$ cat src/rtl/stream_min_tracker_pkg.sv
`default_nettype none
// +----------------------------------------------------------------------+
// | Module   : stream_min_tracker_pkg                                    |
// | Brief    : Shared types and helpers for the streaming min tracker.   |
// | Revision : 1.0 - initial release                                     |
// +----------------------------------------------------------------------+
package stream_min_tracker_pkg;

    typedef enum logic [0:0] {
        ACCUM = 1'b0,
        HOLD  = 1'b1
    } state_t;

    localparam logic c_sel_min = 1'b0;
    localparam logic c_sel_max = 1'b1;

    // Largest number of samples a frame may hold before it is force-closed.
    function automatic int unsigned frame_limit(input int unsigned idx_w);
        return 32'd1 << idx_w;
    endfunction

endpackage
`default_nettype wire

$ cat src/rtl/stream_min_tracker_min_sel_update.sv
`default_nettype none
// +----------------------------------------------------------------------+
// | Module   : min_sel_update                                            |
// | Brief    : Combinational best-so-far compare/select (min or max).    |
// | Revision : 1.0 - initial release                                     |
// +----------------------------------------------------------------------+
module min_sel_update #(
    parameter int WIDTH = 8,
    parameter int IDX_W = 4
) (
    input  logic [WIDTH-1:0] i_best_val,
    input  logic [IDX_W-1:0] i_best_idx,
    input  logic [WIDTH-1:0] i_cand_val,
    input  logic [IDX_W-1:0] i_cand_idx,
    input  logic             i_first,
    input  logic             i_sel_max,
    output logic [WIDTH-1:0] o_new_val,
    output logic [IDX_W-1:0] o_new_idx
);

    logic w_better;
    logic w_take;

    // Strict comparison keeps the earliest occurrence on ties.
    assign w_better  = i_sel_max ? (i_cand_val > i_best_val) : (i_cand_val < i_best_val);
    assign w_take    = i_first | w_better;
    assign o_new_val = w_take ? i_cand_val : i_best_val;
    assign o_new_idx = w_take ? i_cand_idx : i_best_idx;

endmodule
`default_nettype wire

$ cat src/rtl/stream_min_tracker.sv
`default_nettype none
// +----------------------------------------------------------------------+
// | Module   : stream_min_tracker                                        |
// | Brief    : Per-frame minimum/first-index/length over a valid/ready   |
// |            stream. Define STREAM_MIN_TRACKER_MAX_EN to also report   |
// |            the maximum and its first index.                          |
// | Revision : 1.0 - initial release                                     |
// +----------------------------------------------------------------------+
module stream_min_tracker
    import stream_min_tracker_pkg::*;
#(
    parameter int WIDTH = 8,
    parameter int IDX_W = 4
) (
    input  logic             clk,
    input  logic             rst_n,
    input  logic             in_valid,
    output logic             in_ready,
    input  logic [WIDTH-1:0] in_data,
    input  logic             in_last,
    output logic             out_valid,
    input  logic             out_ready,
    output logic [WIDTH-1:0] out_min,
    output logic [IDX_W-1:0] out_idx,
    output logic [IDX_W:0]   out_count,
`ifdef STREAM_MIN_TRACKER_MAX_EN
    output logic [WIDTH-1:0] out_max,
    output logic [IDX_W-1:0] out_max_idx,
`endif
    output logic             out_ovf
);

    localparam logic [IDX_W:0] c_limit = (IDX_W+1)'(frame_limit(IDX_W));

    state_t           r_state;
    logic             r_in_ready;
    logic             r_out_valid;
    logic [WIDTH-1:0] r_min;
    logic [IDX_W-1:0] r_idx;
    logic [IDX_W:0]   r_count;
    logic [WIDTH-1:0] r_out_min;
    logic [IDX_W-1:0] r_out_idx;
    logic [IDX_W:0]   r_out_count;
    logic             r_out_ovf;

    logic             w_accept;
    logic             w_first;
    logic [IDX_W:0]   w_count_nxt;
    logic             w_limit_hit;
    logic             w_close;
    logic [IDX_W-1:0] w_cand_idx;
    logic [WIDTH-1:0] w_min_nxt;
    logic [IDX_W-1:0] w_idx_nxt;

    assign w_accept    = in_valid & r_in_ready & (r_state == ACCUM);
    assign w_first     = (r_count == '0);
    assign w_count_nxt = r_count + 1'b1;
    assign w_limit_hit = (w_count_nxt == c_limit);
    assign w_close     = in_last | w_limit_hit;
    // Accepting a beat implies count < limit, so the low bits are the beat index.
    assign w_cand_idx  = r_count[IDX_W-1:0];

    min_sel_update #(
        .WIDTH (WIDTH),
        .IDX_W (IDX_W)
    ) u_min_sel (
        .i_best_val (r_min),
        .i_best_idx (r_idx),
        .i_cand_val (in_data),
        .i_cand_idx (w_cand_idx),
        .i_first    (w_first),
        .i_sel_max  (c_sel_min),
        .o_new_val  (w_min_nxt),
        .o_new_idx  (w_idx_nxt)
    );

`ifdef STREAM_MIN_TRACKER_MAX_EN
    logic [WIDTH-1:0] r_max;
    logic [IDX_W-1:0] r_max_idx;
    logic [WIDTH-1:0] r_out_max;
    logic [IDX_W-1:0] r_out_max_idx;
    logic [WIDTH-1:0] w_max_nxt;
    logic [IDX_W-1:0] w_max_idx_nxt;

    min_sel_update #(
        .WIDTH (WIDTH),
        .IDX_W (IDX_W)
    ) u_max_sel (
        .i_best_val (r_max),
        .i_best_idx (r_max_idx),
        .i_cand_val (in_data),
        .i_cand_idx (w_cand_idx),
        .i_first    (w_first),
        .i_sel_max  (c_sel_max),
        .o_new_val  (w_max_nxt),
        .o_new_idx  (w_max_idx_nxt)
    );

    always_ff @(posedge clk) begin
        if (!rst_n) begin
            r_max         <= '0;
            r_max_idx     <= '0;
            r_out_max     <= '0;
            r_out_max_idx <= '0;
        end else if (w_accept) begin
            r_max     <= w_max_nxt;
            r_max_idx <= w_max_idx_nxt;
            if (w_close) begin
                r_out_max     <= w_max_nxt;
                r_out_max_idx <= w_max_idx_nxt;
            end
        end
    end

    assign out_max     = r_out_max;
    assign out_max_idx = r_out_max_idx;
`endif

    always_ff @(posedge clk) begin
        if (!rst_n) begin
            r_state     <= ACCUM;
            r_in_ready  <= 1'b0;
            r_out_valid <= 1'b0;
            r_min       <= '0;
            r_idx       <= '0;
            r_count     <= '0;
            r_out_min   <= '0;
            r_out_idx   <= '0;
            r_out_count <= '0;
            r_out_ovf   <= 1'b0;
        end else begin
            case (r_state)
                ACCUM: begin
                    r_in_ready <= 1'b1;
                    if (w_accept) begin
                        r_min   <= w_min_nxt;
                        r_idx   <= w_idx_nxt;
                        r_count <= w_count_nxt;
                        if (w_close) begin
                            r_out_min   <= w_min_nxt;
                            r_out_idx   <= w_idx_nxt;
                            r_out_count <= w_count_nxt;
                            r_out_ovf   <= ~in_last;
                            r_out_valid <= 1'b1;
                            r_in_ready  <= 1'b0;
                            r_state     <= HOLD;
                        end
                    end
                end
                HOLD: begin
                    if (out_ready) begin
                        r_out_valid <= 1'b0;
                        r_in_ready  <= 1'b1;
                        r_count     <= '0;
                        r_state     <= ACCUM;
                    end
                end
                default: begin
                    r_state <= ACCUM;
                end
            endcase
        end
    end

    assign in_ready  = r_in_ready;
    assign out_valid = r_out_valid;
    assign out_min   = r_out_min;
    assign out_idx   = r_out_idx;
    assign out_count = r_out_count;
    assign out_ovf   = r_out_ovf;

endmodule
`default_nettype wire
$ cat config.mk
export PLATFORM = asap7
export DESIGN_NAME = stream_min_tracker
export DESIGN_NICKNAME = d
export VERILOG_FILES = /design/src/rtl/stream_min_tracker_pkg.sv /design/src/rtl/stream_min_tracker_min_sel_update.sv /design/src/rtl/stream_min_tracker.sv
export SDC_FILE = /design/constraint.sdc
export NUM_CORES = 1
export LEC_CHECK = 0
export ABC_CLOCK_PERIOD_IN_PS = 190
export BUFFER_PORTS_ARGS = -buffer_cell BUFx2_ASAP7_75t_R
export CAP_MARGIN = 25
export CELL_PAD_IN_SITES_DETAIL_PLACEMENT = 2
export CELL_PAD_IN_SITES_GLOBAL_PLACEMENT = 2
export CORE_UTILIZATION = 34
export CORNER = BC
export DETAILED_ROUTE_END_ITERATION = 8
export PLACE_DENSITY = 0.74
export REMOVE_ABC_BUFFERS = 1
export SLEW_MARGIN = 10
export SYNTH_ARGS = -nofsm -noshare
export SYNTH_HDL_FRONTEND = slang
export SYNTH_SLANG_ARGS = --single-unit
$ cat constraint.sdc
# times in ps, capacitances in fF
create_clock -name clk -period 190 [get_ports clk]
set_input_delay 38 -clock clk [delete_from_list [all_inputs] [get_ports clk]]
set_output_delay 38 -clock clk [all_outputs]
set_load 0.5 [all_outputs]
$ cat asap7_excerpts/config.mk
# Some lines of asap7/config.mk
# A value set with ?= is a default, which the design's own settings replace.
export DONT_USE_CELLS          = *x1p*_ASAP7* *xp*_ASAP7*
export DONT_USE_CELLS          += SDF* ICG*
export IO_PLACER_H             ?= M4
export IO_PLACER_V             ?= M5
export PLACE_DENSITY ?= 0.60
export MIN_ROUTING_LAYER       ?= M2
export MIN_CLK_ROUTING_LAYER   ?= M4
export MAX_ROUTING_LAYER       ?= M7
$ cat asap7_excerpts/tech.lef
# Some lines of asap7/lef/asap7_tech_1x_201209.lef
LAYER M2
  TYPE ROUTING ;
  DIRECTION HORIZONTAL ;
  WIDTH 0.018 ;
  PITCH 0.045 0.036 ;
END M2
LAYER M3
  TYPE ROUTING ;
  DIRECTION VERTICAL ;
  PITCH 0.036 ;
  WIDTH 0.018 ;
END M3
LAYER M4
  TYPE ROUTING ;
  DIRECTION HORIZONTAL ;
  PITCH 0.048 ;
  WIDTH 0.024 ;
END M4
LAYER M5
  TYPE ROUTING ;
  DIRECTION VERTICAL ;
  PITCH 0.048 ;
  WIDTH 0.024 ;
END M5
LAYER M6
  TYPE ROUTING ;
  DIRECTION HORIZONTAL ;
  PITCH 0.064 ;
  WIDTH 0.032 ;
END M6
LAYER M7
  TYPE ROUTING ;
  DIRECTION VERTICAL ;
  PITCH 0.064 ;
  WIDTH 0.032 ;
  TYPE ROUTING ;
  DIRECTION VERTICAL ;
END M7
# Some lines of asap7/lef/asap7sc7p5t_28_R_1x_220121a.lef
SITE asap7sc7p5t
  CLASS CORE ;
  SIZE 0.054 BY 0.270 ;
END asap7sc7p5t
$ cat asap7_excerpts/setRC.tcl
# Some lines of asap7/setRC.tcl
# kohm/um and fF/um, for estimates until the routed wires are extracted.
set_layer_rc -layer M2 -resistance 4.62311E-02 -capacitance 1.84542E-01
set_layer_rc -layer M3 -resistance 3.63251E-02 -capacitance 1.53955E-01
set_layer_rc -layer M4 -resistance 2.03083E-02 -capacitance 1.89434E-01
set_layer_rc -layer M5 -resistance 1.93005E-02 -capacitance 1.71593E-01
set_layer_rc -layer M6 -resistance 1.18619E-02 -capacitance 1.76146E-01
set_layer_rc -layer M7 -resistance 1.25311E-02 -capacitance 1.47030E-01
set_wire_rc -signal -resistance 3.23151E-02 -capacitance 1.73323E-01
set_wire_rc -clock -resistance 5.13971E-02 -capacitance 1.44549E-01
$ cat asap7_excerpts/cells.lib
/* An excerpt, not the whole library; the values are those that the flow read. It holds, for a
   selection of cell families, the type with the most instances after synthesis (run 1). It also
   covers part of the worst setup path after synthesis (run 1). Delay tables are given for some arcs
   of that path, cut to the rows and columns near its slews and loads. Of an arc's conditions, only
   those that set its delay on the path are kept. All files have the units and conditions of the
   first. Other cells, attributes and tables are omitted. */
/* asap7/lib/NLDM/asap7sc7p5t_AO_RVT_FF_nldm_211120.lib.gz */
library (asap7sc7p5t_AO_RVT_FF_nldm_211120) {
  delay_model : table_lookup;
  capacitive_load_unit (1,ff);
  leakage_power_unit : "1pW";
  time_unit : "1ps";
  voltage_unit : "1V";
  nom_temperature : 0;
  nom_voltage : 0.77;
  operating_conditions (PVT_0P77V_0C) {
    process : 1;
    temperature : 0;
    voltage : 0.77;
  }
  cell (AO21x1_ASAP7_75t_R) {
    area : 0.08748;
    leakage_power () {
      value : 82.0151;
    }
    pin (Y) {
      direction : output;
      function : "(A1 * A2) + (B)";
    }
    pin (A1) {
      direction : input;
      capacitance : 0.620008;
    }
    pin (A2) {
      direction : input;
      capacitance : 0.634173;
    }
    pin (B) {
      direction : input;
      capacitance : 0.634463;
    }
  }
}
/* asap7/lib/NLDM/asap7sc7p5t_INVBUF_RVT_FF_nldm_220122.lib.gz */
library (asap7sc7p5t_INVBUF_RVT_FF_nldm_211120) {
  lu_table_template (delay_template_7x7_x1) {
    variable_1 : input_net_transition;
    variable_2 : total_output_net_capacitance;
  }
  cell (BUFx6f_ASAP7_75t_R) {
    area : 0.1458;
    pin (Y) {
      direction : output;
      function : "A";
      timing () {
        related_pin : "A";
        timing_sense : positive_unate;
        timing_type : combinational;
        cell_rise (delay_template_7x7_x1) {
          index_1 ("20, 40, 80");
          index_2 ("5.76, 11.52");
          values ( \
            "17.0001, 19.9247", \
            "20.5212, 23.5191", \
            "25.1298, 28.2278" \
          );
        }
      }
    }
    pin (A) {
      direction : input;
      capacitance : 1.33316;
    }
  }
  cell (INVx1_ASAP7_75t_R) {
    area : 0.04374;
    leakage_power () {
      value : 32.6162;
    }
    pin (Y) {
      direction : output;
      function : "!A";
    }
    pin (A) {
      direction : input;
      capacitance : 0.683716;
    }
  }
}
/* asap7/lib/NLDM/asap7sc7p5t_OA_RVT_FF_nldm_211120.lib.gz */
library (asap7sc7p5t_OA_RVT_FF_nldm_211120) {
  lu_table_template (delay_template_7x7_x1) {
    variable_1 : input_net_transition;
    variable_2 : total_output_net_capacitance;
  }
  cell (OA211x2_ASAP7_75t_R) {
    area : 0.11664;
    pin (Y) {
      direction : output;
      function : "(A1 * B * C) + (A2 * B * C)";
      timing () {
        related_pin : "C";
        timing_sense : positive_unate;
        timing_type : combinational;
        when : "(A1 * A2 * B)";
        cell_fall (delay_template_7x7_x1) {
          index_1 ("10, 20");
          index_2 ("2.88, 5.76");
          values ( \
            "31.5883, 36.2155", \
            "34.8739, 39.486" \
          );
        }
      }
    }
    pin (A1) {
      direction : input;
      capacitance : 0.541166;
    }
    pin (A2) {
      direction : input;
      capacitance : 0.570419;
    }
    pin (B) {
      direction : input;
      capacitance : 0.437017;
    }
    pin (C) {
      direction : input;
      capacitance : 0.447261;
    }
  }
}
/* asap7/lib/NLDM/asap7sc7p5t_SIMPLE_RVT_FF_nldm_211120.lib.gz */
library (asap7sc7p5t_SIMPLE_RVT_FF_nldm_250407) {
  lu_table_template (delay_template_7x7) {
    variable_1 : input_net_transition;
    variable_2 : total_output_net_capacitance;
  }
  cell (AND3x1_ASAP7_75t_R) {
    area : 0.08748;
    cell_leakage_power : 64.4823;
    leakage_power () {
      value : 64.4823;
    }
    pin (Y) {
      direction : output;
      function : "(A * B * C)";
    }
    pin (A) {
      direction : input;
      capacitance : 0.653322;
    }
    pin (B) {
      direction : input;
      capacitance : 0.612447;
    }
    pin (C) {
      direction : input;
      capacitance : 0.645417;
    }
  }
  cell (AND4x1_ASAP7_75t_R) {
    area : 0.10206;
    pin (Y) {
      direction : output;
      function : "(A * B * C * D)";
      timing () {
        related_pin : "D";
        timing_sense : positive_unate;
        timing_type : combinational;
        cell_rise (delay_template_7x7) {
          index_1 ("5, 10");
          index_2 ("0.72, 1.44");
          values ( \
            "21.5407, 24.4278", \
            "22.1376, 25.022" \
          );
        }
      }
    }
    pin (A) {
      direction : input;
      capacitance : 0.65759;
    }
    pin (B) {
      direction : input;
      capacitance : 0.613859;
    }
    pin (C) {
      direction : input;
      capacitance : 0.612111;
    }
    pin (D) {
      direction : input;
      capacitance : 0.630056;
    }
  }
  cell (NOR2x1_ASAP7_75t_R) {
    area : 0.08748;
    cell_leakage_power : 45.8729;
    leakage_power () {
      value : 45.8729;
    }
    pin (Y) {
      direction : output;
      function : "(!A * !B)";
    }
    pin (A) {
      direction : input;
      capacitance : 1.08944;
    }
    pin (B) {
      direction : input;
      capacitance : 1.10419;
    }
  }
  cell (XOR2x2_ASAP7_75t_R) {
    area : 0.16038;
    pin (Y) {
      direction : output;
      function : "(A * !B) + (!A * B)";
      timing () {
        related_pin : "A";
        timing_sense : non_unate;
        timing_type : combinational;
        cell_fall (delay_template_7x7) {
          index_1 ("20, 40, 80");
          index_2 ("1.44, 2.88, 5.76");
          values ( \
            "23.4707, 26.0325, 30.2648", \
            "28.8609, 31.5017, 35.8033", \
            "36.4853, 39.239, 43.6695" \
          );
        }
      }
    }
    pin (A) {
      direction : input;
      capacitance : 0.995826;
    }
    pin (B) {
      direction : input;
      capacitance : 1.08174;
    }
  }
}
/* asap7/lib/NLDM/asap7sc7p5t_SEQ_RVT_FF_nldm_220123.lib */
library (asap7sc7p5t_SEQ_RVT_FF_nldm_220123) {
  lu_table_template (delay_template_7x7) {
    variable_1 : input_net_transition;
    variable_2 : total_output_net_capacitance;
  }
  cell (DFFHQNx1_ASAP7_75t_R) {
    area : 0.2916;
    leakage_power () {
      value : 150.698;
    }
    pin (QN) {
      direction : output;
      function : "IQN";
      timing () {
        related_pin : "CLK";
        timing_sense : non_unate;
        timing_type : rising_edge;
        cell_rise (delay_template_7x7) {
          index_1 ("5, 10");
          index_2 ("0.72, 1.44, 2.88");
          values ( \
            "33.7549, 37.0862, 42.5329", \
            "35.3278, 38.6193, 44.0722" \
          );
        }
      }
    }
    pin (CLK) {
      direction : input;
      capacitance : 0.52201;
    }
    pin (D) {
      direction : input;
      capacitance : 0.62135;
    }
    ff (IQN,IQNN) {
      clocked_on : "CLK";
      next_state : "!D";
    }
  }
}
; The excerpt's cells in the synthesized netlist (run 1)
[synth_cells_by_type]
columns = cell_type, n, area_um2
row1 = DFFHQNx1, 38, 11.081
row2 = INVx1, 33, 1.443
row3 = AO21x1, 17, 1.487
row4 = AND3x1, 16, 1.400
row5 = AND4x1, 12, 1.225
row6 = NOR2x1, 11, 0.962
row7 = OA211x2, 8, 0.933
row8 = BUFx6f, 5, 0.729
row9 = XOR2x2, 4, 0.642
row10 = other types (25), 85, 9.535
row11 = total, 229, 29.437

; Cell delays on the worst setup path before layout (run 1)
; OpenSTA, ideal clock, no wires.
[synth_launch]
path_kind = flip-flop to flip-flop
launch_clock_arrival_ps = 0.0
[synth_arcs]
columns = cell_type, arc, edges, input_transition_ps, fanout, load_fF, cell_delay_ps, out_arrival_ps
row1 = DFFHQNx1, CLK to QN, rise to rise, 0.0, 3, 2.54, 39.7, 39.7
row2 = XOR2x2, A to Y, rise to fall, 23.9, 1, 0.43, 22.7, 62.4
row3 = OA211x2, B to Y, fall to fall, 6.2, 3, 1.69, 26.5, 88.9
row4 = OA211x2, C to Y, fall to fall, 11.9, 4, 3.56, 33.3, 122.2
row5 = OAI21x1, A1 to Y, fall to rise, 16.5, 3, 3.04, 17.3, 139.4
row6 = BUFx6f, A to Y, rise to rise, 24.7, 10, 6.00, 17.9, 157.4
row7 = AND4x1, D to Y, rise to rise, 9.9, 1, 0.53, 21.3, 178.7
row8 = AO221x2, C to Y, rise to rise, 9.4, 1, 0.62, 15.8, 194.5
[synth_capture]
arrival_ps = 194.5
required_time_ps = 174.7
setup_slack_ps = -19.8

==> metrics.md, run 1 <==
| Metric | Value |
|---|---|
| Status | finished, violations left |
| Failing checks | negative setup slack |
| WL M2 | 283 microns |
| Antenna cells | 0 |
| Psw | 0.000180 W |
| Placed instance area | 36.3 sq um |
| Largest family of logic cells by synthesized area | simple AND/OR/NAND/NOR gates |
| Post-synthesis adder-cell area fraction | 0.892% |
| Vias | 2315 |
| Die area | 128 sq um |
| Yosys top cell by area | DFFHQNx1 |
| CP Class | reg -> reg |
| Clock root buffer | BUFx2 |
| Post-synthesis sequential area ratio | 37.6% |
| Worst path required time | 222 ps |
| Arrival time worst endpoint | 236 ps |
| End of the worst register-to-register path | out_min[3]$_SDFFE_PN0P_ |
| Synthesized area per cell | 0.129 sq um |
| Port buffer count | 32 |
| Layout cell share with drive strength beyond 1 | 48.8% |
| Top cells by count, synth | DFFHQNx1 (38), INVx1 (33), AO21x1 (17), AND3x1 (16), AND2x2 (14) |
| #FFs+latches synth | 38 |
| CTS H-tree lvls | 2 |
| GPL Wtd Cong | 0.502 |
| Largest cells by area after synthesis | DFFHQNx1 (38%), AO221x2 (5.4%), AO21x1 (5.1%) |
| Avg Vias per Cell | 6.24 |
| Share of the synthesized area in the top cell type | 37.6% |
| Initial Util | 34.7% |
| Slowest cell on crit path | DFFHQNx1 |
| Wire per inst | 1.86 microns |
| Slew Limit Fails | 0 |
| R2R setup slack | -14 ps |
| Area grow syn2layout | 28.8% |
| Setup TNS | -228 ps |
| Hold-fix buffers, CTS | 0 |
| Syn Inst Count | 229 |
| Overall Power | 0.000682 W |
| # clock sinks | 38 |
| Maximum VDD drop | 3.12 mV |
| Worst hold path class | in -> reg |
| Vias in the first global route | 2382 |
| Yosys warns | 1 |
| Synth cell types | 34 |
| Remaining DRCs | 0 |
| NumNets Final | 316 |
| Clock Power Share | 30.7% |
| FF-to-FF Start | r_min[7]$_SDFFE_PN0P_ |
| Power Density | 18000 nW/um^2 |
| M4 wire len | 39 microns |
| Min Clock Period, post-route | 204 ps |
| F_max | 4890 MHz |
| Post-Syn Area | 29.4 sq um |
| Core area | 84.8 sq um |
| CTS clk-pin slew, worst paths | 28 ps |
| Compound-Gate Fraction of Synth Area | 24.0% |
| Max transition margin | 75.6% |
| Internal power | 0.000502 W |
| CP Capture Point | out_min[3]$_SDFFE_PN0P_ |
| CP max stage delay | 46 ps |
| Clock buffer depth | 2 |
| Clk Latency, worst-skew pair | 40 ps |
| Final setup violation count | 23 |
| Top_reg_cell synth | DFFHQNx1 |
| Antenna-violating nets left | 0 |
| Worst Max-Slew Pin Slew | 78.0 ps |
| M3 Wirelength | 341 microns |
| Gr ovfl total | 0 |
| Reg2reg path depth | 7 |
| IO Pins | 33 |
| Row cnt | 34 |
| Highest metal used | M5 |
| Pre-CTS setup slack | -27.5 ps |
| Most common cell in the netlist | DFFHQNx1 |
| Most used cell, CP | OA211x2 |
| Die Wd | 11.3 microns |
| Final wirelength | 689 microns |
| XOR/XNOR Fraction of Synth Area | 3.27% |
| Post-route clock period utilization | 108% |
| Async SR Flop Fraction | 0% |
| Largest net degree at the start of global routing | 34 |
| Simple-gate portion of the synthesized area | 24.7% |
| Critical Path Start | r_min[7]$_SDFFE_PN0P_ |
| Final hold violation count | 0 |
| CP max FO | 7 |
| Sequential power share | 47.7% |
| Iter 0 DRT Violations | 32 |
| CTS buffer count | 5 |
| Max-Cap Viols | 0 |
| Combinational share of power | 21.6% |
| Crit path cell chain | XOR2x2, OA211x2, OA211x2, OAI21x1, BUFx3, AND4x1, AO221x2 |
| Post-Layout Cell Count | 371 |
| Global-route wire length before repair | 1090 microns |
| Number of cells after detailed placement | 357 |
| Finished Cell Area | 37.9 sq um |
| CTS tree | built |
| Switch share | 26.3% |
| RSZ-0062 raised after global routing | true |
| P_leak | 26.7 nW |
| Post-route setup slack | -14.4 ps |
| Post-DP HPWL | 492 microns |
| GRT Overall Usage | 6.71% |
| CP Capture Type | flip-flop |
| Die Height | 11.3 microns |
| Clk_skew | 4.44 ps |
| Pre-antenna DRT Iters | 4 |
| Startpoint types | flip-flop |
sequential cells by signal, summed over array words and instances, names as in the netlist:
register	cells
r_count	5
r_idx	4
out_min	8
out_count	5
out_idx	4
out_valid	1
out_ovf	1
r_min	8
in_ready	1
r_state	1
metal layers:
layer / vias up / GRT usage, %
M2: 1268 / 14.3
M1: 935 / -
M4: 26 / 1.73
M6: 0 / 0
M5: 0 / 2.10
M7: - / 0
M3: 86 / 14.4
cells by family after synthesis:
| kind of cell | after synthesis |
|---|---|
| xor+xnor | 6 |
| simple gates | 78 |
| compound gates | 59 |
| flops | 38 |
| fa+ha+maj | 2 |
| buf+inv | 46 |
worst max-delay path: cells and delay by family, from the launching register on:
kind	cells	cell delay, ps
flip-flops	1	45
AO/OA/AOI/OAI	4	86
XOR/XNOR	1	21
AND/OR/NAND/NOR	1	23
buffers and inverters	1	19
how the worst min path moves through the flow:
stage,startpoint,to,cells past startpoint
after floorplan,rst_n,out_count[2]$_SDFFE_PN0P_,1
after global placement,in_ready$_SDFFE_PN0P_,in_ready$_SDFFE_PN0P_,1
after detailed placement,in_ready$_SDFFE_PN0P_,in_ready$_SDFFE_PN0P_,1
after CTS,out_ready,out_valid$_SDFFE_PN0P_,3
after global routing,out_ready,out_valid$_SDFFE_PN0P_,3
final,out_ready,out_valid$_SDFFE_PN0P_,3
cell usage in the layout (no fill, tap or decap), drive strengths merged:
| cell | Yosys | final |
|---|---|---|
| BUF | 13 | 87 |
| DFFHQN | 38 | 38 |
| INV | 33 | 33 |
| AO21 | 18 | 18 |
| AND3 | 16 | 16 |
| AND2 | 15 | 15 |
| AND4 | 13 | 13 |
| NOR2 | 12 | 12 |
| AO221 | 12 | 12 |
| NAND2 | 10 | 10 |
| OA211 | 8 | 8 |
| AOI21 | 7 | 7 |
| OA21 | 7 | 7 |
| OR2 | 6 | 6 |
| OR3 | 5 | 5 |
| XOR2 | 4 | 4 |
| OAI21 | 2 | 2 |
| MAJ | 2 | 2 |
| XNOR2 | 2 | 2 |
| AOI211 | 1 | 1 |
| AO211 | 1 | 1 |
| AO22 | 1 | 1 |
| AOI221 | 1 | 1 |
| OAI22 | 1 | 1 |
| OR4 | 1 | 1 |
timing repair:
item / 4_1_cts / 5_1_grt
hold endpoints to repair: 0 / 0
setup buffers: 2 / 3
cloned: 1 / 1
endpoints found under the setup margin: 26 / 28
pin swaps: 19 / 13
gates resized for setup: 3 / 3
final cells by class:
class                      count  area, sq um
timing repair buffer          80         6.94
multi-input combinational    145         15.6
tap                           68         1.98
sequential                    38         11.1
fill                         564         46.9
clock buffer                   7        0.831
inverter                      33         1.44
stage by stage:
stage | hold WS, ps | util, %
floorplan | 38.2 | -
global placement | 40.7 | 42.9
detailed placement | 40.5 | 42.9
CTS | 15.7 | 44.2
global route | 14.8 | 44.7
finish | 17.2 | 44.7
power by group through the flow:
stage / registers (W) / logic, W / clock network, W
6_report: 0.000326 / 0.000147 / 0.000209
5_1_grt: 0.000327 / 0.000154 / 0.000221
4_1_cts: 0.000326 / 0.000146 / 0.000213
3_5_place_dp: 0.000338 / 0.000141 / 0
3_3_place_gp: 0.000338 / 0.000139 / 0
2_1_floorplan: 0.000339 / 0.0000799 / 0
(Power assumes the default switching activity.)
==> run 2: changes to the inputs <==
- SYNTH_HIERARCHICAL: not set -> 1
- SYNTH_MINIMUM_KEEP_SIZE: not set -> 0
==> metrics.md, run 2 <==
| Metric | Value |
|---|---|
| Area grow syn2layout | 22.2% |
| Simple-gate portion of the synthesized area | 17.8% (-6.9 points) |
| Clk_skew | 3.45 ps (-0.986 ps) |
| Antenna-violating nets left | 0 (unchanged) |
| F_max | 4130 MHz (-16%) |
| Vias | 2488 (+7.5%) |
| Leading cell types in the layout, fill and taps excluded | INVx1 (49), BUFx2 (39), DFFHQNx1 (38) |
| Synth cell types | 35 (+2.9%) |
| Pre-antenna DRT Iters | 2 (-2) |
| Core area | 91.9 sq um (+8.4%) |
| CTS tree | built |
| Fin util | 43.0% (-1.7 points) |
| Slew Limit Fails | 0 (unchanged) |
| Status | finished, violations left |
| Top delay family on crit path | compound AO/OA/AOI/OAI gates |
| Reg2reg path depth | 10 (+3) |
| Worst Max-Slew Pin Slew | 76.2 ps (-1.82 ps) |
| Final wirelength | 700 microns (+1.6%) |
| Largest cells by area after synthesis | DFFHQNx1 (34%), OA211x2 (9.7%), INVx1 (6.6%) |
| # clock sinks | 38 (unchanged) |
| Gr ovfl total | 0 (unchanged) |
| Die Wd | 11.8 microns (+4.0%) |
| Min Clock Period, post-route | 242 ps (+37.8 ps) |
| FF-to-FF Start | r_min[7]$_SDFFE_PN0P_ |
| NumNets Final | 340 (+7.6%) |
| CP Capture Type | flip-flop |
| Fillcell total | 615 (+9.0%) |
| Clock buffer depth | 2 (unchanged) |
| Worst path required time | 222 ps (about the same) |
| Post-synthesis adder-cell area fraction | 0% (-0.89 points) |
| WHS | 22.6 ps (+5.39 ps) |
| Most common cell in the netlist | INVx1 |
| Iter 0 DRT Violations | 49 (+53%) |
| Post-synthesis sequential area ratio | 34.2% (-3.4 points) |
| R2R setup slack | -52 ps (-38 ps) |
| Final setup violation count | 24 (+4.3%) |
| Post-DP HPWL | 531 microns (+8.1%) |
| Combinational share of power | 29.1% (+7.5 points) |
| CP Depth | 10 (+3) |
| Hold path endpoint | r_state$_SDFF_PN0_ |
| Slowest cell on crit path | DFFHQNx1 |
| RSZ-0062 raised after global routing | true |
| Global-route wire length before repair | 1140 microns (+4.6%) |
| Avg Vias per Cell | 6.27 (+0.43%) |
| Die Height | 11.8 microns (+4.0%) |
| Clock root buffer | BUFx2 |
| CTS buffer count | 5 (unchanged) |
| Top cells by count, synth | INVx1 (49), DFFHQNx1 (38), OA211x2 (27), AND2x2 (19), AO21x1 (19) |
| Startpoint types | flip-flop |
| Yosys warns | 33 (+32) |
| #FFs+latches synth | 38 (unchanged) |
| Wire per inst | 1.76 microns (-5.1%) |
| Compound-Gate Fraction of Synth Area | 32.0% (+7.9 points) |
| Die area | 138 sq um (+8.1%) |
| Post-Syn Area | 32.4 sq um (+9.9%) |
| Max transition margin | 76.2% (+0.57 points) |
| Most used cell, CP | OA211x2 |
| Hold Crit Start | out_ready |
| GPL Wtd Cong | 0.530 (+5.6%) |
| CTS clk-pin slew, worst paths | 25 ps (-3 ps) |
| Max-Cap Viols | 0 (unchanged) |
| Power Density | 16800 nW/um^2 (-6.7%) |
| Sequential power share | 49.1% (+1.4 points) |
| Antenna cells | 0 (unchanged) |
| Largest family of logic cells by synthesized area | compound AO/OA/AOI/OAI gates |
| Area of the multi-input gates | 17.9 sq um (+15%) |
| Most common cell after layout, fill and taps aside | INVx1 |
| End of the worst register-to-register path | r_idx[1]$_SDFFE_PN0P_ |
| Top_reg_cell synth | DFFHQNx1 |
| Hold depth | 3 (unchanged) |
| Psw | 0.000192 W (+6.6%) |
| Failing checks | negative setup slack |
| Largest net degree at the start of global routing | 32 (-5.9%) |
| Maximum VDD drop | 3.43 mV (+10%) |
| CTS H-tree lvls | 2 (unchanged) |
| Reg area | 11.1 sq um (-0.13%) |
| Row cnt | 35 (+2.9%) |
| Final hold violation count | 0 (unchanged) |
| Crit path cell chain | INVx1, XNOR2x2, OA211x2, AOI221x1, AO22x2, BUFx3, OA21x2, AO32x1, OR2x2, OA211x2 |
| Async SR Flop Fraction | 0% (unchanged) |
| Post-Layout Cell Count | 397 (+7.0%) |
| WP buf/inv | 2 (+1) |
| XOR/XNOR Fraction of Synth Area | 4.46% (+1.2 points) |
| Yosys top cell by area | DFFHQNx1 |
| Overall Power | 0.000663 W (-2.8%) |
| Clk Latency, worst-skew pair | 38 ps (-2 ps) |
| Number of cells after detailed placement | 384 (+7.6%) |
| Synthesized area per cell | 0.123 sq um (-3.9%) |
| Arrival time worst endpoint | 275 ps (+38 ps) |
| CP max stage delay | 37 ps (-8 ps) |
| Port buffer count | 32 (unchanged) |
| Switch share | 28.9% (+2.5 points) |
| Layout cell share with drive strength beyond 1 | 54.4% (+5.6 points) |
| Internal power | 0.000472 W (-6.1%) |
| Post-route clock period utilization | 127% (+20 points) |
| Share of the synthesized area in the top cell type | 34.2% (-3.4 points) |
| P_leak | 26.1 nW (-2.2%) |
| IO Pins | 33 (unchanged) |
| CP Class | reg -> reg |
| CP max FO | 5 (-2) |
| Initial Util | 35.2% (+0.50 points) |
| Worst hold path class | in -> reg |
| Post-route setup slack | -52.2 ps (-37.8 ps) |
| Clock Power Share | 21.8% (-8.9 points) |
| Syn Inst Count | 262 (+14%) |
| Pre-CTS setup slack | -66.9 ps (-39.4 ps) |
| Vias in the first global route | 2514 (+5.5%) |
| Remaining DRCs | 0 (unchanged) |
| GRT Overall Usage | 6.36% (-0.35 points) |
run 2: changes by cell type after synthesis, moves of 8 or more:
cell,delta
AO221x2,-9
INVx1,+16
OR2x2,+8
AO22x2,+11
OA211x2,+19
AND4x1,-10
NOR2x1,-8
run 2: stage by stage:
stage / setup TNS [ps] / cell area, sq um
after global placement: -1287 / 38.3
after floorplan: -1224 / 30.9
final: -1039 / 39.5
after global routing: -1238 / 39.5
after CTS: -1031 / 39.5
after detailed placement: -1357 / 38.3
run 2: worst reg2reg max path, stage by stage, from the launching register on:
cell	delay [ps]
DFFHQNx1	37
INVx1	11
XNOR2x2	25
OA211x2	33
AOI221x1	16
AO22x2	28
BUFx3	17
OA21x2	16
AO32x1	20
OR2x2	15
OA211x2	19
run 2: timing repair:
| action | CTS | global route |
|---|---|---|
| cloned | 2 | 0 |
| hold buffers | 0 | 0 |
| resized for setup | 1 | 0 |
| endpoints found under the setup margin | 24 | 24 |
| pin swaps | 25 | 6 |
| setup buffers | 4 | 0 |
run 2: cells by family (layout without fill, tap and decap cells):
family          count (synthesis)  after routing
other cells                     1              3
simple gates                   62             62
xor+xnor                        9              9
compound gates                 87             89
buf+inv                        65            126
flops                          38             38
run 2: worst max-delay path by stage:
stage | start | endpoint
6_report | r_min[7]$_SDFFE_PN0P_ | r_idx[1]$_SDFFE_PN0P_
5_1_grt | r_min[7]$_SDFFE_PN0P_ | r_idx[1]$_SDFFE_PN0P_
4_1_cts | r_min[6]$_SDFFE_PN0P_ | r_idx[1]$_SDFFE_PN0P_
3_5_place_dp | in_data[6] | r_idx[1]$_SDFFE_PN0P_
3_3_place_gp | in_data[6] | r_idx[1]$_SDFFE_PN0P_
2_1_floorplan | r_min[6]$_SDFFE_PN0P_ | r_idx[1]$_SDFFE_PN0P_
run 2: power groups by stage:
| stage | sequential, W | combinational [W] | clock (W) |
|---|---|---|---|
| after floorplan | 0.000338 | 0.000119 | 0 |
| after global placement | 0.000338 | 0.000182 | 0 |
| after detailed placement | 0.000338 | 0.000184 | 0 |
| after CTS | 0.000326 | 0.000194 | 0.000148 |
| after global routing | 0.000327 | 0.000203 | 0.000154 |
| final | 0.000326 | 0.000193 | 0.000145 |
run 2: final cells by class:
cell class                 instances  share of cell area (%)
timing repair buffer              70                    14.5
multi-input combinational        160                    45.3
inverter                          49                    5.42
tap                               70                    5.16
sequential                        38                    28.0
clock buffer                       7                    1.29
tie                                3                   0.332
run 2: metal layers:
layer / global-route usage (%) / vias to the layer above / wire length (microns)
M6: 0 / 0 / 0
M7: 0 / - / 0
M3: 13.5 / 68 / 348
M1: - / 1026 / -
M5: 1.79 / 0 / 22
M4: 2.31 / 20 / 40
M2: 13.2 / 1374 / 290
==> run 3: changes to the inputs <==
- SKIP_LAST_GASP: not set -> 1
==> metrics.md, run 3 (synthesis results as in run 2) <==
| Metric | Value |
|---|---|
| Final wirelength | 699 microns (-0.14%) |
| GPL Wtd Cong | 0.530 (unchanged) |
| Crit path cell chain | INVx1, XNOR2x2, OA211x2, AOI221x1, AO22x2, BUFx3, OA21x2, AO32x1, OR2x2, OA211x2 |
| CTS tree | built |
| Critical Path Start | r_min[7]$_SDFFE_PN0P_ |
| CP Class | reg -> reg |
| NumNets Final | 340 (unchanged) |
| Arrival time worst endpoint | 275 ps (about the same) |
| Worst Max-Slew Pin Slew | 77.3 ps (+1.08 ps) |
| Post-route setup slack | -52.6 ps (-0.357 ps) |
| Pre-antenna DRT Iters | 3 (+1) |
| Slew Limit Fails | 0 (unchanged) |
| Startpoint types | flip-flop |
| Hold-fix buffers, CTS | 0 (unchanged) |
| Final setup violation count | 24 (unchanged) |
| Worst path required time | 222 ps (about the same) |
| CP Capture Type | flip-flop |
| Most used cell, CP | OA211x2 |
| Area grow syn2layout | 22.2% (unchanged) |
| Clk_skew | 3.50 ps (+0.0516 ps) |
| Clock buffer depth | 2 (unchanged) |
| Sequential power share | 49.1% (about the same) |
| Clock Power Share | 21.9% (about the same) |
| Antenna-violating nets left | 0 (unchanged) |
| IO Pins | 33 (unchanged) |
| Core area | 91.9 sq um (unchanged) |
| Overall Power | 0.000664 W (about the same) |
| RSZ-0062 raised after global routing | true |
| CTS clk-pin slew, worst paths | 25 ps (about the same) |
| Global-route wire length before repair | 1140 microns (unchanged) |
| Vias in the first global route | 2515 (+0.040%) |
| Placed instance area | 38.3 sq um (unchanged) |
| P_leak | 26.1 nW (about the same) |
| Iter 0 DRT Violations | 41 (-16%) |
| CP max FO | 5 (unchanged) |
| Worst hold path class | in -> reg |
| Internal power | 0.000472 W (about the same) |
| Row cnt | 35 (unchanged) |
| Maximum VDD drop | 3.43 mV (about the same) |
| Antenna cells | 0 (unchanged) |
| Hold path endpoint | r_state$_SDFF_PN0_ |
| GRT Overall Usage | 6.37% (about the same) |
| Hold depth | 3 (unchanged) |
| Hold Crit Start | out_ready |
| Most common cell after layout, fill and taps aside | INVx1 |
| Fillcell total | 615 (unchanged) |
| Reg2reg path depth | 10 (unchanged) |
| Combinational share of power | 29.1% (about the same) |
| Clk Latency, worst-skew pair | 38 ps (about the same) |
| Setup TNS | -1040 ps (-1.39 ps) |
| Wire per inst | 1.76 microns (-0.14%) |
| Switch share | 28.9% (+0.031 points) |
| # clock sinks | 38 (unchanged) |
| Reg area | 11.1 sq um (unchanged) |
| Post-DP HPWL | 531 microns (unchanged) |
| Die Height | 11.8 microns (unchanged) |
| F_max | 4120 MHz (-0.15%) |
| Initial Util | 35.2% (unchanged) |
| Power Density | 16800 nW/um^2 (about the same) |
| Pre-CTS setup slack | -66.9 ps (unchanged) |
| Remaining DRCs | 0 (unchanged) |
| Failing checks | negative setup slack |
| Min Clock Period, post-route | 243 ps (+0.357 ps) |
| Post-route clock period utilization | 128% (+0.19 points) |
| Psw | 0.000192 W (+0.15%) |
| End of the worst register-to-register path | r_idx[1]$_SDFFE_PN0P_ |
| Finished Cell Area | 39.5 sq um (unchanged) |
| CP max stage delay | 37 ps (about the same) |
| Vias | 2487 (-0.040%) |
| Area of the multi-input gates | 17.9 sq um (unchanged) |
| Avg Vias per Cell | 6.26 (about the same) |
| Clock root buffer | BUFx2 |
| FF-to-FF Start | r_min[7]$_SDFFE_PN0P_ |
| CTS buffer count | 5 (unchanged) |
| Layout cell share with drive strength beyond 1 | 54.4% (unchanged) |
| CTS H-tree lvls | 2 (unchanged) |
| Port buffer count | 32 (unchanged) |
| Leading cell types in the layout, fill and taps excluded | INVx1 (49), BUFx2 (39), DFFHQNx1 (38) |
| Max transition margin | 75.8% (-0.34 points) |
| Die area | 138 sq um (unchanged) |
| Die Wd | 11.8 microns (unchanged) |
| Status | finished, violations left |
| Largest net degree at the start of global routing | 32 (unchanged) |
| Max-Cap Viols | 0 (unchanged) |
| R2R setup slack | -53 ps (about the same) |
| Slowest cell on crit path | DFFHQNx1 |
| Gr ovfl total | 0 (unchanged) |
| Final hold violation count | 0 (unchanged) |
-- run 3: cell counts in the layout (fill, tap and decap cells not counted) --
No cell type changed its count.
-- run 3: area by class of cell --
cell class | instances | area share [%]
repair buffers | 70 | 14.5
tie cells | 3 | 0.332
well taps | 70 | 5.16
flip-flops and latches | 38 | 28.0
multi-input cells | 160 | 45.3
inverters | 49 | 5.42
clock buffers | 7 | 1.29
-- run 3: power by group through the flow --
stage	combinational [W]	sequential (W)	clock, W
2_1_floorplan	0.000119	0.000338	0
6_report	0.000193	0.000326	0.000145
4_1_cts	0.000194	0.000326	0.000148
3_5_place_dp	0.000184	0.000338	0
3_3_place_gp	0.000182	0.000338	0
5_1_grt	0.000203	0.000327	0.000154
-- run 3: through the flow --
step / hold WS (ps) / std cells / utilization [%]
finish: 22.6 / 397 / 43.0
CTS: 20.7 / 397 / 43.0
global placement: 46.2 / 384 / 41.7
global route: 21.8 / 397 / 43.0
floorplan: 37.5 / 248 / -
detailed placement: 47.0 / 384 / 41.7
-- run 3: repair_timing --
| item | 4_1_cts | 5_1_grt |
|---|---|---|
| endpoints found under the setup margin | 24 | 24 |
| setup buffers | 4 | 0 |
| cloned | 2 | 0 |
| pin swaps | 24 | 6 |
| resized for setup | 1 | 0 |
-- run 3: worst max path at each step --
stage / cells past startpoint / slack, ps / end
final: 10 / -53 / r_idx[1]$_SDFFE_PN0P_
after detailed placement: 9 / -67 / r_idx[1]$_SDFFE_PN0P_
after global routing: 10 / -61 / r_idx[1]$_SDFFE_PN0P_
after global placement: 9 / -63 / r_idx[1]$_SDFFE_PN0P_
after floorplan: 9 / -59 / r_idx[1]$_SDFFE_PN0P_
after CTS: 10 / -52 / r_idx[1]$_SDFFE_PN0P_
-- run 3: critical path, delay by kind of cell, from the launching register on --
kind	cells	cell delay, ps
buffers and inverters	2	27
AO/OA/AOI/OAI	6	130
AND/OR/NAND/NOR	1	15
flip-flops	1	37
XOR/XNOR	1	25
-- run 3: routing by layer --
layer,vias up,wire (microns),track usage (%)
M1,1026,-,-
M2,1372,285,13.1
M3,69,350,13.6
M4,20,41,2.31
M5,0,22,1.79
M6,0,0,0
M7,-,0,0
